## src/rtl/board_pkg.sv

```systemverilog
// board_pkg: board clock and debounce timing constants shared by the switch front end.
package board_pkg;
    localparam int CLK_HZ = 100_000_000;
    localparam int DEBOUNCE_MS = 10;
    localparam int DEFAULT_DEBOUNCE_CYCLES = CLK_HZ / 1000 * DEBOUNCE_MS;
    function automatic int cnt_width(input int n);
        return $clog2(n) > 1 ? $clog2(n) : 1;
    endfunction
endpackage

```

## src/rtl/debounce_bit.sv

```systemverilog
// debounce_bit: one channel of synchronizer, stability-counter debouncer and rise/fall pulses.
module debounce_bit
    import board_pkg::*;
#(
    parameter int DEBOUNCE_CYCLES = DEFAULT_DEBOUNCE_CYCLES
) (
    input  logic clk,
    input  logic rst_n,
    input  logic raw,
    output logic clean,
    output logic rise,
    output logic fall
);
    localparam int CW = cnt_width(DEBOUNCE_CYCLES);
    localparam logic [CW-1:0] LAST = CW'(DEBOUNCE_CYCLES - 1);
    logic s1, s2;
    logic [CW-1:0] cnt;
    always_ff @(posedge clk or negedge rst_n) begin
        if (!rst_n) begin
            s1 <= 1'b0;
            s2 <= 1'b0;
            cnt <= '0;
            clean <= 1'b0;
            rise <= 1'b0;
            fall <= 1'b0;
        end else begin
            s1 <= raw;
            s2 <= s1;
            // any agreeing sample restarts the stability window
            if (s2 == clean) begin
                cnt <= '0;
                rise <= 1'b0;
                fall <= 1'b0;
            end else if (cnt == LAST) begin
                clean <= s2;
                cnt <= '0;
                rise <= s2;
                fall <= ~s2;
            end else begin
                cnt <= cnt + 1'b1;
                rise <= 1'b0;
                fall <= 1'b0;
            end
        end
    end
endmodule

```

## src/rtl/switch_conditioner.sv

```systemverilog
// switch_conditioner: WIDTH independent debounced switch channels with edge pulses.
module switch_conditioner
    import board_pkg::*;
#(
    parameter int WIDTH = 3,
    parameter int DEBOUNCE_CYCLES = DEFAULT_DEBOUNCE_CYCLES
) (
    input  logic             clk,
    input  logic             rst_n,
    input  logic [WIDTH-1:0] raw,
    output logic [WIDTH-1:0] clean,
    output logic [WIDTH-1:0] rise,
    output logic [WIDTH-1:0] fall
);
    for (genvar i = 0; i < WIDTH; i++) begin : g_ch
        debounce_bit #(.DEBOUNCE_CYCLES(DEBOUNCE_CYCLES)) u_bit (
            .clk(clk),
            .rst_n(rst_n),
            .raw(raw[i]),
            .clean(clean[i]),
            .rise(rise[i]),
            .fall(fall[i])
        );
    end
endmodule

```

## config.mk

```make
export PLATFORM = ihp-sg13g2
export DESIGN_NAME = switch_conditioner
export DESIGN_NICKNAME = d
export VERILOG_FILES = /design/src/rtl/board_pkg.sv /design/src/rtl/debounce_bit.sv /design/src/rtl/switch_conditioner.sv
export SDC_FILE = /design/constraint.sdc
export NUM_CORES = 1
export LEC_CHECK = 0
export ABC_AREA = 1
export BUFFER_PORTS_ARGS = -buffer_cell sg13g2_buf_2
export CORE_MARGIN = 22
export CORE_UTILIZATION = 54
export CTS_CLUSTER_DIAMETER = 150
export DETAILED_ROUTE_END_ITERATION = 8
export GPL_TIMING_DRIVEN = 0
export PLACE_DENSITY = 0.78
export SLEW_MARGIN = 20
export SYNTH_ARGS = -nofsm -noshare
export SYNTH_HDL_FRONTEND = slang
export SYNTH_SLANG_ARGS = --single-unit
```

## constraint.sdc

```tcl
create_clock -name clk -period 1.5 [get_ports clk]
set_clock_uncertainty 0.05 [all_clocks]
set_input_delay 0.375 -clock clk [delete_from_list [all_inputs] [get_ports clk]]
set_output_delay 0.375 -clock clk [all_outputs]
set_load 0.02 [all_outputs]
```

==> results of run 1 <==
==> kinds of logic (layout without fill, tap and decap cells) <==
family / count (synthesis) / after routing / synth area share (%)
flip-flops: 75 / 75 / 60.9
AO/OA/AOI/OAI: 11 / 11 / 1.65
AND/OR/NAND/NOR: 207 / 207 / 30.1
XOR/XNOR: 3 / 3 / 0.722
buffers and inverters: 69 / 206 / 6.59
==> layer usage <==
layer	global-route usage [%]	vias to the layer above	part of all wire [%]
Metal1	-	1500	-
Metal2	19.7	1293	56
Metal3	9.19	96	38
Metal4	0.338	0	6.0
Metal5	0	-	0
==> registers in the layout, indices dropped and copies added (netlist names) <==
| register | flops |
|---|---|
| g_ch.u_bit.fall | 3 |
| g_ch.u_bit.cnt | 60 |
| g_ch.u_bit.s1 | 3 |
| g_ch.u_bit.s2 | 3 |
| g_ch.u_bit.rise | 3 |
| g_ch.u_bit.clean | 3 |
==> power by group <==
group / switching, mW / total [mW] / internal, mW
logic: 0.0642 / 0.0918 / 0.0276
clock network: 0.516 / 1.33 / 0.812
registers: 0.00852 / 2.74 / 2.73
==> per-stage QoR <==
step	instances	area [um^2]	hold slack, ns	worst slack (ns)
after global placement	378	6160	0.134	-0.307
after CTS	523	7590	0.0671	-0.203
final	502	7650	0.0798	-0.137
after global routing	502	7650	0.0340	-0.278
after floorplan	365	6040	0.134	-0.0923
after detailed placement	392	6260	0.139	-0.398
==> placed cells by master, fill, tap and decap left out, drive strengths merged <==
| cell | count |
|---|---|
| buf | 144 |
| nor2 | 77 |
| dfrbpq | 75 |
| nor3 | 68 |
| inv | 62 |
| nand2 | 27 |
| nand3 | 10 |
| a21oi | 9 |
| nand4 | 7 |
| and2 | 6 |
| nand2b | 4 |
| xnor2 | 3 |
| nor4 | 3 |
| and3 | 3 |
| o21ai | 2 |
| nand3b | 1 |
| nor2b | 1 |
==> area by class of cell <==
type / instances / area share [%]
buffer: 12 / 1.14
inverter: 57 / 4.39
timing repair buffer: 115 / 11.8
clock buffer: 17 / 5.12
sequential: 75 / 48.2
multi-input combinational: 221 / 29.0
clock inverter: 5 / 0.356
==> worst max-delay path by stage <==
| stage | slack, ns | cells past startpoint | to | start |
|---|---|---|---|---|
| 6_report | -0.14 | 12 | g_ch[0].u_bit.cnt[19] | g_ch[0].u_bit.cnt[0] |
| 5_1_grt | -0.28 | 12 | g_ch[0].u_bit.cnt[19] | g_ch[0].u_bit.cnt[0] |
| 4_1_cts | -0.20 | 12 | g_ch[0].u_bit.cnt[19] | g_ch[0].u_bit.cnt[1] |
| 3_5_place_dp | -0.40 | 10 | g_ch[1].u_bit.cnt[18] | g_ch[1].u_bit.cnt[0] |
| 3_3_place_gp | -0.31 | 10 | g_ch[1].u_bit.cnt[18] | g_ch[1].u_bit.cnt[0] |
| 2_1_floorplan | -0.09 | 10 | g_ch[1].u_bit.cnt[19] | g_ch[1].u_bit.cnt[0] |
==> timing repair <==
action / CTS / global route
pin swaps: 39 / 42
endpoints found under the setup margin: 18 / 43
setup buffers: 126 / 34
gates cloned: 0 / 0
gates resized for setup: 36 / 53
==> run summary, run 1 <==
Source-to-sink clock delay at the later pin of the worst-skew pair: 0.33 ns
Routed WL per cell: 20.8 um
Crit-path most repeated cell: sg13g2_nor3_2
Hold Vio Cnt, Final: 0
End of the worst hold path: g_ch[0].u_bit.s1
Tapcell Cnt: 0
Initial cell density of the core: 56.0%
Total power: 4.16 mW
DRC marker count from the first detailed-route iteration: 249
Std-Cell Core Area: 10,800 um^2
Post-Synthesis Mean Instance Area: 16.5 um^2
Number of port buffers: 13
Area contributors post-synth: sg13g2_dfrbpq_1, sg13g2_nor2_1, sg13g2_nor3_1
Max-slew violations: 0
Violated checks: fanout limit, setup timing
Cell depth of the worst min-delay path: 1
Clock transition at the registers of the reported paths: 0.03 ns
Setup WS post-layout: -0.137 ns
Critical-path cell list: nand2_2 -> nor3_2 -> nand4_1 -> nor3_2 -> nand3_1 -> nor3_2 -> nand3_1 -> nor3_2 -> buf_1 -> nand3_1 -> nand2_1 -> nor2_2
Number of core rows: 27
Max rail drop VDD: 8.15 mV
Total of endpoints with negative setup slack in the final report: 14
Synthesis-stage register bit count: 75
Total via count in the routed design: 2,889
R2r startpoint: g_ch[0].u_bit.cnt[0]
Peak Freq: 611 MHz
Cell type with the largest total area after synthesis: sg13g2_dfrbpq_1
Cell chosen for the clock root: sg13g2_buf_4
Register-to-register path setup slack: -0.14 ns
Wire length of the first global-routing pass: 17,600 um
Setup repair after global routing missed its margin: yes
Initial antenna violation count: 0
Metal4 WL: 626 um
Pins over their fanout limit: 1
Drt total wl: 10,400 um
GRT Residual Overflow: 0
Die area: 22,400 um^2
Number of H-tree levels: 4
Detailed-routing wirelength on Metal2: 5890 um
Post-DP HPWL: 6330 um
Number of fill cells in the layout: 451
Number of buffers created by CTS: 17
Number of cells produced by synthesis: 365
Number of global-route vias before repair: 3,020
Count leader, synth: sg13g2_nor2_1
Final core utilization: 71.0%
Standard cell with the maximum stage delay on the critical path: sg13g2_dfrbpq_2
Pin count of the biggest net entering global routing: 17
Final estimated routing congestion in global placement: 0.476
Leading register cell type out of synthesis: sg13g2_dfrbpq_1
Count of unique library cells instantiated by Yosys: 19
Number of clock sinks: 75
Antenna Violating Nets Remaining: 0
Share of layout cells above drive strength 1: 26.1%
TritonCTS clock tree: done
Sum of buffers and inverters on the critical path: 1
Area taken by multi-input logic gates: 2220 um^2
Hold-fix buffers, CTS: 0
Summed instance area of the synthesized netlist: 6030 um^2
Launch point of the worst hold path: raw[0]
Area overhead of the layout relative to synthesis: 26.8%
Summed negative setup slack over all endpoints: -1.07 ns
Worst hold path class: in2reg
Crit path DAT: 1.80 ns
Detailed-routing iteration count for the pre-antenna-repair pass: 4
I/O pin total: 14
Sequential share of the synthesized area: 60.9%
PD cells: 543 nW/um^2
Syn_nets: 370
Run status: complete, but fails checks
# diodes: 0
Launching element type of the critical path: flip-flop
Register area: 3690 um^2
Critical path class: reg2reg
Shortest period the worst path allows: 1.64 ns
Worst Setup End Kind: flip-flop
Average vias per placed instance: 5.75
DRC errors left: 0
Post-layout net count: 504
Leakage component of the power: 247 nW
Height of the die: 150 um
Metal3 routed WL: 3910 um
Max-cap viol count: 0
Depth of the most critical reg-to-reg path: 12
Critical Path RT: 1.66 ns
Top delay family on crit path: simple AND/OR/NAND/NOR gates
Relative slew margins: 90.5%
Proportion of netlist area held by the largest area contributor: 60.9%
Largest fanout on the critical path: 4
Peak per-stage delay on the critical path: 0.19 ns
Most frequent cells after synthesis: sg13g2_nor2_1, sg13g2_dfrbpq_1, sg13g2_inv_1
Synthesis warning total: 1
Critical R2R Capture: g_ch[0].u_bit.cnt[19]
Clk buf depth: 2
Width of the chip: 150 um
Global-route usage over all layers: 6.96%
Tightest Pin Transition: 0.239 ns
Final clock period utilization by the worst path: 109%
Note: power is estimated with default switching activity, not from simulation.
==> run 2, diff against run 1 <==
SKIP_CTS_REPAIR_TIMING = 1   (was not set)
==> run 2 against run 1 <==
Net effect:
- the run still ends with fanout limit, setup timing unresolved
- cell area fell by 5.0%
- flip-flop and latch count did not move
- sequential share of layout area rose by 2.5 points
- critical path type unchanged
- critical endpoint is now g_ch[1].u_bit.cnt[19]
==> run summary, run 2 (synthesized netlist as in run 1, its figures left out) <==
Max-cap viol count: 0
Register-to-register path setup slack: -0.43 ns
Global-route usage over all layers: 5.54%
Total power: 4.14 mW
Register containing the most flip-flops in the final layout: g_ch.u_bit.cnt
# diodes: 0
Tightest Pin Transition: 0.255 ns
Source-to-sink clock delay at the later pin of the worst-skew pair: 0.33 ns
Violated checks: fanout limit, setup timing
Number of H-tree levels: 4
Setup WS post-layout: -0.431 ns
Relative slew margins: 89.8%
Clock transition at the registers of the reported paths: 0.03 ns
Number of global-route vias before repair: 2,522
Cell chosen for the clock root: sg13g2_buf_4
Commonest non-fill, non-tap cells in the layout: sg13g2_dfrbpq_1, sg13g2_buf_1, sg13g2_nor2_1
Routed WL per cell: 19.9 um
Post-layout net count: 466
Depth of the most critical reg-to-reg path: 11
Seq pwr share: 66.0%
DRC marker count from the first detailed-route iteration: 141
Cell depth of the worst min-delay path: 1
Internal power: 3.56 mW
Pin count of the biggest net entering global routing: 17
Pins over their fanout limit: 1
Launching element type of the critical path: flip-flop
Number of flip-flops under the largest register name: 60
Total of endpoints with negative setup slack in the final report: 22
Wire length of the first global-routing pass: 14,100 um
Worst setup timing slack at the placement stage: -0.398 ns
Std-Cell Core Area: 10,800 um^2
Final estimated routing congestion in global placement: 0.476
Peak Freq: 518 MHz
Sw power: 0.582 mW
Setup repair after global routing missed its margin: yes
Leakage component of the power: 261 nW
End of the worst hold path: g_ch[2].u_bit.s1
Area overhead of the layout relative to synthesis: 20.5%
Number of port buffers: 13
Post-Layout Inst Area: 7260 um^2
DRC errors left: 0
Most common cell after layout, fill and taps aside: sg13g2_dfrbpq_1
Antenna Violating Nets Remaining: 0
Largest fanout on the critical path: 6
GRT Residual Overflow: 0
Drt total wl: 9230 um
Share of layout cells above drive strength 1: 20.5%
Switching power as a share of total power: 14.1%
Die area: 22,400 um^2
Crit path DAT: 2.08 ns
I/O pin total: 14
Initial cell density of the core: 56.0%
Hold Vio Cnt, Final: 0
Total via count in the routed design: 2,725
R2r startpoint: g_ch[1].u_bit.cnt[0]
PD cells: 570 nW/um^2
Post-DP HPWL: 6330 um
Launch point of the worst hold path: raw[2]
Shortest period the worst path allows: 1.93 ns
Detailed-routing iteration count for the pre-antenna-repair pass: 4
Max-slew violations: 0
Critical R2R Capture: g_ch[1].u_bit.cnt[19]
Clk network pwr share: 32.1%
Worst Setup End Kind: flip-flop
Placed instance area: 6260 um^2
Max rail drop VDD: 4.44 mV
Number of core rows: 27
Comb power frac: 1.9%
Number of fill cells in the layout: 497
Final clock period utilization by the worst path: 129%
Initial antenna violation count: 0
Critical Path RT: 1.65 ns
Tapcell Cnt: 0
Height of the die: 150 um
TritonCTS clock tree: done
Average vias per placed instance: 5.87
Critical path class: reg2reg
Run status: complete, but fails checks
Number of buffers created by CTS: 17
Clk buf depth: 2
Width of the chip: 150 um
Number of clock sinks: 75
Worst hold path class: in2reg
## run 2: cell types whose count changed in the layout (fill, tap and decap cells not counted), moves of 2 or more
cell,delta
sg13g2_nor3_1,+5
sg13g2_nand2_2,-6
sg13g2_buf_2,-7
sg13g2_nor2_2,-5
sg13g2_nor2_1,+5
sg13g2_inv_1,+10
sg13g2_inv_2,-9
sg13g2_dfrbpq_2,-2
sg13g2_nand2_1,+6
sg13g2_nor3_2,-5
sg13g2_dfrbpq_1,+2
sg13g2_buf_1,-32
## run 2: worst max path at each step
| stage | slack, ns | cells after the start | from | to |
|---|---|---|---|---|
| finish | -0.43 | 11 | g_ch[1].u_bit.cnt[0] | g_ch[1].u_bit.cnt[19] |
| global route | -0.60 | 11 | g_ch[1].u_bit.cnt[0] | g_ch[1].u_bit.cnt[19] |
| CTS | -0.40 | 10 | g_ch[1].u_bit.cnt[0] | g_ch[1].u_bit.cnt[18] |
| detailed placement | -0.40 | 10 | g_ch[1].u_bit.cnt[0] | g_ch[1].u_bit.cnt[18] |
| global placement | -0.31 | 10 | g_ch[1].u_bit.cnt[0] | g_ch[1].u_bit.cnt[18] |
| floorplan | -0.09 | 10 | g_ch[1].u_bit.cnt[0] | g_ch[1].u_bit.cnt[19] |
## run 2: layout make-up
| cell class | instances | area, um^2 | share of cell area [%] |
|---|---|---|---|
| plain buffers | 12 | 87.1 | 1.20 |
| clock buffers | 17 | 392 | 5.39 |
| inverters | 57 | 314 | 4.32 |
| multi-input cells | 221 | 2130 | 29.3 |
| flip-flops and latches | 75 | 3690 | 50.7 |
| repair buffers | 77 | 628 | 8.64 |
| clock inverters | 5 | 27.2 | 0.375 |
## run 2: routing by layer
metal | track usage, % | up-vias | wire length, um
Metal3 | 8.50 | 62 | 3770
Metal1 | - | 1428 | -
Metal5 | 0 | - | 0
Metal4 | 0.0633 | 0 | 264
Metal2 | 14.3 | 1235 | 5200
## run 2: worst max-delay path, cell delays in order (launching register included)
cell and delay (ns):
sg13g2_dfrbpq_2 0.19, sg13g2_nand2_2 0.07, sg13g2_nor3_2 0.14, sg13g2_nand4_1 0.24
sg13g2_nor3_2 0.18, sg13g2_nand3_1 0.17, sg13g2_nor3_2 0.16, sg13g2_nand3_1 0.18
sg13g2_nor3_2 0.12, sg13g2_buf_2 0.13, sg13g2_nand3_1 0.08, sg13g2_a21oi_1 0.09
## run 2: power by group through the flow
stage               Combinational [mW]  Sequential (mW)  Clock [mW]
finish                          0.0783             2.74        1.33
global route                    0.0881             2.73        1.42
floorplan                       0.0269             2.76           0
global placement                0.0612             2.76           0
CTS                             0.0730             2.73        1.35
detailed placement              0.0726             2.76           0
## run 2: through the flow
stage | util, % | hold WS (ns) | TNS (ns) | std cells
5_1_grt | 67.4 | 0.0441 | -8.42 | 464
3_5_place_dp | 58.1 | 0.139 | -4.51 | 392
4_1_cts | 62.0 | 0.0671 | -4.71 | 414
6_report | 67.4 | 0.0800 | -5.52 | 464
3_3_place_gp | 57.1 | 0.134 | -7.67 | 378
2_1_floorplan | - | 0.134 | -0.479 | 365
